<file path="src/rtl/uart_cmd_parser_pkg.sv">
// Shared types and constants for the UART command parser.
//   state_t      : parser FSM states
//   ERR_*        : values reported on o_err_code
//   DEF_*KEY     : default opcode bytes ('e' = edit, 'v' = view)
package uart_cmd_pkg;

    typedef enum logic [1:0] {
        ST_IDLE  = 2'd0,
        ST_ADDR  = 2'd1,
        ST_DATA  = 2'd2,
        ST_ISSUE = 2'd3
    } state_t;

    localparam logic [1:0] ERR_NONE = 2'd0;
    localparam logic [1:0] ERR_HEX  = 2'd1;
    localparam logic [1:0] ERR_OVR  = 2'd2;
    localparam logic [1:0] ERR_TMO  = 2'd3;

    localparam logic [7:0] DEF_EDITKEY = 8'h65;
    localparam logic [7:0] DEF_VIEWKEY = 8'h76;

endpackage

</file>
<file path="src/rtl/uart_cmd_parser_hex_ascii_decode.sv">
// ASCII hex digit to nibble decoder (combinational).
//   ascii : input character
//   nib   : decoded value, 0 when not a hex digit
//   valid : ascii is one of 0-9, a-f, A-F
module hex_ascii_decode (
    input  logic [7:0] ascii,
    output logic [3:0] nib,
    output logic       valid
);

    always_comb begin
        nib   = 4'd0;
        valid = 1'b0;
        if (ascii >= 8'h30 && ascii <= 8'h39) begin
            nib   = ascii[3:0];
            valid = 1'b1;
        end else if ((ascii >= 8'h41 && ascii <= 8'h46) ||
                     (ascii >= 8'h61 && ascii <= 8'h66)) begin
            // 'A'/'a' have low nibble 1, so +9 maps them to 10
            nib   = ascii[3:0] + 4'd9;
            valid = 1'b1;
        end
    end

endmodule

</file>
<file path="src/rtl/uart_cmd_parser.sv">
// UART command frame parser.
//   edit frame: EDITKEY, ADDR_W/8 raw address bytes (MSB first), DATA_W/4 hex digits
//   view frame: VIEWKEY, ADDR_W/8 raw address bytes
// Ports:
//   i_clk, i_rst_n            : clock, synchronous active-low reset
//   i_new_byte, i_rx_byte     : byte strobe and data from the UART receiver
//   o_cmd_valid, i_cmd_ready  : command handshake; o_cmd/o_waddr/o_wdata hold while valid
//   o_err, o_err_code         : one-cycle error pulse; code held until the next error
//   f_editing, f_viewing      : frame-collection status flags
//
// state    | meaning
// ---------+------------------------------------------------------
// ST_IDLE  | waiting for an opcode byte, other bytes ignored
// ST_ADDR  | collecting raw address bytes
// ST_DATA  | collecting hex data digits (edit only)
// ST_ISSUE | command presented, waiting for i_cmd_ready
module uart_cmd_parser
    import uart_cmd_pkg::*;
#(
    parameter int         DATA_W      = 32,
    parameter int         ADDR_W      = 8,
    parameter logic [7:0] EDITKEY     = DEF_EDITKEY,
    parameter logic [7:0] VIEWKEY     = DEF_VIEWKEY,
    parameter int         TIMEOUT_CYC = 1000000
) (
    input  logic              i_clk,
    input  logic              i_rst_n,
    input  logic              i_new_byte,
    input  logic [7:0]        i_rx_byte,
    output logic              o_cmd_valid,
    input  logic              i_cmd_ready,
    output logic [7:0]        o_cmd,
    output logic [ADDR_W-1:0] o_waddr,
    output logic [DATA_W-1:0] o_wdata,
    output logic              o_err,
    output logic [1:0]        o_err_code,
    output logic              f_editing,
    output logic              f_viewing
);

    localparam int NDIG  = DATA_W / 4;
    localparam int NAB   = ADDR_W / 8;
    localparam int DIG_W = $clog2(NDIG + 1);
    localparam int TMO_W = (TIMEOUT_CYC > 0) ? $clog2(TIMEOUT_CYC + 1) : 1;

    localparam logic             AB_LAST  = 1'(NAB - 1);
    localparam logic [DIG_W-1:0] DIG_LAST = DIG_W'(NDIG - 1);
    // Loaded on each byte and fired at 1, so the error pulse lands exactly
    // TIMEOUT_CYC cycles after the last strobe.
    localparam logic [TMO_W-1:0] TMO_LOAD = (TIMEOUT_CYC > 1) ? TMO_W'(TIMEOUT_CYC - 1) : '0;

    state_t            state_q, state_d;
    logic              mode_edit_q, mode_edit_d;
    logic              ab_cnt_q, ab_cnt_d;
    logic [DIG_W-1:0]  dig_cnt_q, dig_cnt_d;
    logic [TMO_W-1:0]  tmo_cnt_q, tmo_cnt_d;
    logic [7:0]        cmd_q, cmd_d;
    logic [ADDR_W-1:0] waddr_q, waddr_d;
    logic [DATA_W-1:0] wdata_q, wdata_d;
    logic              err_q, err_d;
    logic [1:0]        err_code_q, err_code_d;

    logic [3:0] nib;
    logic       nib_ok;
    logic       tmo_fire;

    hex_ascii_decode u_hex (
        .ascii (i_rx_byte),
        .nib   (nib),
        .valid (nib_ok)
    );

    always_ff @(posedge i_clk) begin
        if (!i_rst_n) begin
            state_q     <= ST_IDLE;
            mode_edit_q <= 1'b0;
            ab_cnt_q    <= 1'b0;
            dig_cnt_q   <= '0;
            tmo_cnt_q   <= '0;
            cmd_q       <= '0;
            waddr_q     <= '0;
            wdata_q     <= '0;
            err_q       <= 1'b0;
            err_code_q  <= ERR_NONE;
        end else begin
            state_q     <= state_d;
            mode_edit_q <= mode_edit_d;
            ab_cnt_q    <= ab_cnt_d;
            dig_cnt_q   <= dig_cnt_d;
            tmo_cnt_q   <= tmo_cnt_d;
            cmd_q       <= cmd_d;
            waddr_q     <= waddr_d;
            wdata_q     <= wdata_d;
            err_q       <= err_d;
            err_code_q  <= err_code_d;
        end
    end

    assign tmo_fire = (TIMEOUT_CYC != 0) && !i_new_byte && (tmo_cnt_q <= TMO_W'(1));

    always_comb begin
        state_d     = state_q;
        mode_edit_d = mode_edit_q;
        ab_cnt_d    = ab_cnt_q;
        dig_cnt_d   = dig_cnt_q;
        cmd_d       = cmd_q;
        waddr_d     = waddr_q;
        wdata_d     = wdata_q;
        err_d       = 1'b0;
        err_code_d  = err_code_q;

        // Free-running outside frames; only consulted in ST_ADDR/ST_DATA.
        if (i_new_byte)
            tmo_cnt_d = TMO_LOAD;
        else if (tmo_cnt_q != '0)
            tmo_cnt_d = tmo_cnt_q - TMO_W'(1);
        else
            tmo_cnt_d = tmo_cnt_q;

        unique case (state_q)
            ST_IDLE: begin
                if (i_new_byte && i_rx_byte == EDITKEY) begin
                    state_d     = ST_ADDR;
                    mode_edit_d = 1'b1;
                    cmd_d       = i_rx_byte;
                    ab_cnt_d    = 1'b0;
                end else if (i_new_byte && i_rx_byte == VIEWKEY) begin
                    state_d     = ST_ADDR;
                    mode_edit_d = 1'b0;
                    cmd_d       = i_rx_byte;
                    ab_cnt_d    = 1'b0;
                    wdata_d     = '0;
                end
            end

            ST_ADDR: begin
                if (i_new_byte) begin
                    waddr_d  = ADDR_W'({waddr_q, i_rx_byte});
                    ab_cnt_d = ab_cnt_q + 1'b1;
                    if (ab_cnt_q == AB_LAST) begin
                        if (mode_edit_q) begin
                            state_d   = ST_DATA;
                            wdata_d   = '0;
                            dig_cnt_d = '0;
                        end else begin
                            state_d = ST_ISSUE;
                        end
                    end
                end else if (tmo_fire) begin
                    state_d    = ST_IDLE;
                    err_d      = 1'b1;
                    err_code_d = ERR_TMO;
                end
            end

            ST_DATA: begin
                if (i_new_byte) begin
                    if (nib_ok) begin
                        wdata_d   = DATA_W'({wdata_q, nib});
                        dig_cnt_d = dig_cnt_q + DIG_W'(1);
                        if (dig_cnt_q == DIG_LAST)
                            state_d = ST_ISSUE;
                    end else begin
                        state_d    = ST_IDLE;
                        err_d      = 1'b1;
                        err_code_d = ERR_HEX;
                    end
                end else if (tmo_fire) begin
                    state_d    = ST_IDLE;
                    err_d      = 1'b1;
                    err_code_d = ERR_TMO;
                end
            end

            ST_ISSUE: begin
                // A byte here is lost; the pending command is left untouched.
                if (i_new_byte) begin
                    err_d      = 1'b1;
                    err_code_d = ERR_OVR;
                end
                if (i_cmd_ready)
                    state_d = ST_IDLE;
            end

            default: state_d = ST_IDLE;
        endcase
    end

    assign o_cmd_valid = (state_q == ST_ISSUE);
    assign o_cmd       = cmd_q;
    assign o_waddr     = waddr_q;
    assign o_wdata     = wdata_q;
    assign o_err       = err_q;
    assign o_err_code  = err_code_q;
    assign f_editing   = mode_edit_q && (state_q == ST_ADDR || state_q == ST_DATA);
    assign f_viewing   = !mode_edit_q && (state_q == ST_ADDR);

endmodule
</file>
<file path="config.mk">
export PLATFORM = asap7
export DESIGN_NAME = uart_cmd_parser
export DESIGN_NICKNAME = d
export VERILOG_FILES = /design/src/rtl/uart_cmd_parser_pkg.sv /design/src/rtl/uart_cmd_parser_hex_ascii_decode.sv /design/src/rtl/uart_cmd_parser.sv
export SDC_FILE = /design/constraint.sdc
export NUM_CORES = 1
export LEC_CHECK = 0
export ABC_CLOCK_PERIOD_IN_PS = 379
export BUFFER_PORTS_ARGS = -buffer_cell BUFx2_ASAP7_75t_R
export CAP_MARGIN = 20
export CORE_ASPECT_RATIO = 1.5
export CORE_MARGIN = 0.5
export CORE_UTILIZATION = 60
export CORNER = TC
export CTS_BUF_LIST = BUFx8_ASAP7_75t_R
export CTS_CLUSTER_DIAMETER = 20
export DETAILED_ROUTE_END_ITERATION = 6
export PLACE_DENSITY = 0.81
export SETUP_SLACK_MARGIN = 50.0
export SLEW_MARGIN = 20
export SYNTH_ARGS = -nofsm -noshare
export SYNTH_HDL_FRONTEND = slang
export SYNTH_HIERARCHICAL = 1
export SYNTH_MINIMUM_KEEP_SIZE = 0
export SYNTH_SLANG_ARGS = --single-unit
</file>
<file path="constraint.sdc">
# times in ps, capacitances in fF
create_clock -name i_clk -period 379 [get_ports i_clk]
set_input_delay 37.9 -clock i_clk [delete_from_list [all_inputs] [get_ports i_clk]]
set_output_delay 37.9 -clock i_clk [all_outputs]
set_load 3 [all_outputs]
</file>
==> results.json <==
{
  "slew_violations": 0,
  "drive_gt1_share_pct": 48.0,
  "path_clk_slew_ps": 17,
  "path_class": "flip-flop to flip-flop",
  "ir_drop_mv": 2.10,
  "dieHeight_um": 13.7,
  "synthXorXnorAreaFrac_pct": 2.96,
  "fin_cells": 671,
  "setup_viol_count_final": 0,
  "grt.total_usage_pct": 11.6,
  "fin_setup_tns_ps": 0,
  "io_pins": 66,
  "ys_seq_area_share_pct": 35.4,
  "die_area_um2": 131,
  "postCtsSetupBuffers": 0,
  "avgSynthCellArea_um2": 0.124,
  "firstDrtPassIters": 3,
  "cts.sinks": 79,
  "place.gp.congestion": 0.526,
  "pre_cts_slack_ps": 41.8,
  "powerDensity_nw_per_um2": 7390,
  "layout_min_cycle_time_ps": 312,
  "antennaDiodeCount": 0,
  "total_leakage_power_uw": 0.0728,
  "final_area_um2": 72.3,
  "yosys.area_share.simple_pct": 25.9,
  "syn_nets": 537,
  "drc_errors": 0,
  "num_vias": 4566,
  "wire_per_inst_um": 1.75,
  "status": "finished clean",
  "grt_pass1_vias": 4446,
  "hold_buffers": 0,
  "grt_first_pass_wirelength_um": 1970,
  "worst_setup_path_end_kind": "flip-flop",
  "vias_per_cell": 6.80,
  "synth.distinct_cells": 38,
  "tritoncts": "built",
  "layout-area-overhead-vs-synth_pct": 11.2,
  "clock_tree.buffer_depth": 2,
  "max_cap_viol_count": 0,
  "synth_top_area_share_pct": 35.4,
  "core_um2": 107,
  "hpwl_um": 827,
  "h-tree-depth": 3,
  "synthCells": 525,
  "dr_wl_m4_um": 65,
  "finalCritPeriodShare_pct": 82.4,
  "dpl-instance-area_um2": 70.0,
  "rsz0062_at_grt": "false",
  "hold_class": "input pin to flip-flop",
  "finalHoldViolations": 0,
  "skew_ps": 3.76,
  "worstMarginPinSlew_ps": 174,
  "worstPathMaxFanout": 28,
  "drtIter0Drc": 90,
  "synth_compound_area_share_pct": 25.5,
  "required_ps": 428,
  "routed.top_layer": "M5",
  "cts_buffers": 9,
  "wl_m2_um": 428,
  "yosys_warnings": 33,
  "ys_ff_latch": 79,
  "drtAntennaViolNets": 0,
  "fmax_ghz": 3.20,
  "rows": 47,
  "synth_area_leaders": "DFFHQNx1, OA211x2, AND2x2",
  "grt_max_degree": 72,
  "portBuffers": 65,
  "clock_latency_ps": 54,
  "post_cts_resized": 0,
  "slew_headroom_pct": 45.6,
  "synth_comb_area_leader": "simple AND/OR/NAND/NOR gates",
  "synth_fa_ha_area_share_pct": 0,
  "p_total_uw": 534,
  "grt_overflow": 0,
  "netlist.top_cell.by_area": "DFFHQNx1",
  "worstPathArrival_ps": 361,
  "dieWidth_um": 9.50,
  "start_kind": "flip-flop",
  "dpl.cell_count": 655,
  "m3_length_um": 641,
  "cts_root_buf": "BUFx8",
  "routed_wl_um": 1170,
  "fin_nets": 584,
  "start_util_pct": 60.8,
  "fin_ws_ps": 66.5,
  "synthesis.area_um2": 65.0
}
## critical path, stage by stage (launching register included)
cell and delay, ps:
DFFHQNx1 83, INVx2 41, OR3x1 24, BUFx3 53, NOR2x1 25, OA211x2 41
AO21x2 26
## cell families (layout without fill, tap and decap cells)
group	after synthesis	in the layout
flops	79	79
xor+xnor	12	12
compound gates	144	144
buf+inv	113	165
simple gates	177	177
## area by class of cell
cell class | count | area [um2]
Inverter | 77 | 3.46
Fill cell | 590 | 34.6
Clock buffer | 11 | 1.92
Sequential cell | 79 | 23.0
Timing Repair Buffer | 72 | 5.41
Tap cell | 94 | 2.74
Clock inverter | 5 | 0.379
Multi-Input combinational cell | 333 | 35.3
## per-layer routing
layer	track usage, %	vias to the layer above
M1	-	1856
M2	24.4	2497
M3	25.1	161
M4	2.66	52
M5	3.72	0
M6	0	0
M7	0	-
## cells in the final DEF (no fill, tap or decap), types with 2 or more instances in the layout
cell / Yosys / layout
NAND3x1: 4 / 4
OA21x2: 24 / 24
BUFx8: 0 / 11
OR3x1: 16 / 16
INVx2: 1 / 2
AND2x2: 55 / 55
AOI211x1: 9 / 9
AOI21x1: 7 / 7
OR2x2: 3 / 3
XOR2x2: 7 / 7
OA211x2: 50 / 50
AND4x2: 2 / 2
AND3x4: 2 / 2
INVx3: 1 / 4
NAND2x1: 20 / 20
NOR2x1: 36 / 36
AND3x1: 20 / 20
INVx1: 74 / 74
OR4x1: 2 / 2
AO21x1: 11 / 11
OAI21x1: 2 / 2
NOR3x1: 2 / 2
AND5x2: 2 / 2
BUFx3: 6 / 6
BUFx2: 23 / 65
AO21x2: 34 / 34
XNOR2x2: 5 / 5
AO22x1: 2 / 2
AND4x1: 12 / 12
DFFHQNx1: 79 / 79
## path summary, 6_finish.rpt
kind / startpoint / endpoint / slack (ps) / cells past startpoint
worst max register to register: state_q[0]$_SDFFE_PN0P_ / o_wdata[23]$_SDFFE_PN0P_ / 67 / 6
worst max-delay path: state_q[0]$_SDFFE_PN0P_ / o_wdata[23]$_SDFFE_PN0P_ / 67 / 6
worst min-delay path: i_rst_n / tmo_cnt_q[0]$_SDFFE_PN0P_ / 16 / 3
worst min register to register: o_cmd[0]$_SDFFE_PN0P_ / o_cmd[0]$_SDFFE_PN0P_ / 58 / 1
## power by group
group	switching [uW]	leakage [uW]	internal, uW
clock	90.7	0.00304	104
combinational	43.4	0.0524	32.6
sequential	7.59	0.0174	256
## metrics by stage
| step | hold slack [ps] | utilization, % |
|---|---|---|
| global placement | 58.9 | 65.5 |
| global route | 14.7 | 67.6 |
| floorplan | 56.4 | - |
| detailed placement | 58.6 | 65.5 |
| CTS | 16.1 | 67.6 |
| finish | 15.7 | 67.6 |
## sequential cells by signal (all words and copies together) (netlist names)
| signal | cells |
|---|---|
| o_err | 1 |
| o_cmd | 8 |
| dig_cnt_q | 4 |
| tmo_cnt_q | 20 |
| o_waddr | 8 |
| mode_edit_q | 1 |
| ab_cnt_q | 1 |
| o_err_code | 2 |
| state_q | 2 |
| o_wdata | 32 |
## cells in the mapped netlist
cell type / instances
NOR3x1: 2
XNOR2x2: 5
OR2x2: 3
AND2x2: 55
BUFx4f: 2
NAND2x1: 20
AOI21x1: 7
AND5x2: 2
AND4x1: 12
INVx4: 1
AO221x1: 1
OA21x2: 24
AND4x2: 2
OR4x1: 2
AND3x4: 2
AO211x2: 1
OAI21x1: 2
AO22x1: 2
AO31x2: 1
AOI211x1: 9
AOI221x1: 1
DFFHQNx1: 79
INVx2: 1
AO21x2: 34
AND5x1: 1
AO21x1: 11
OR3x1: 16
INVx3: 1
NAND3x1: 4
NOR2x1: 36
INVx1: 74
OA211x2: 50
AOI22x1: 1
BUFx3: 6
BUFx6f: 5
XOR2x2: 7
BUFx2: 23
AND3x1: 20
Power figures use the tool's default switching activity.
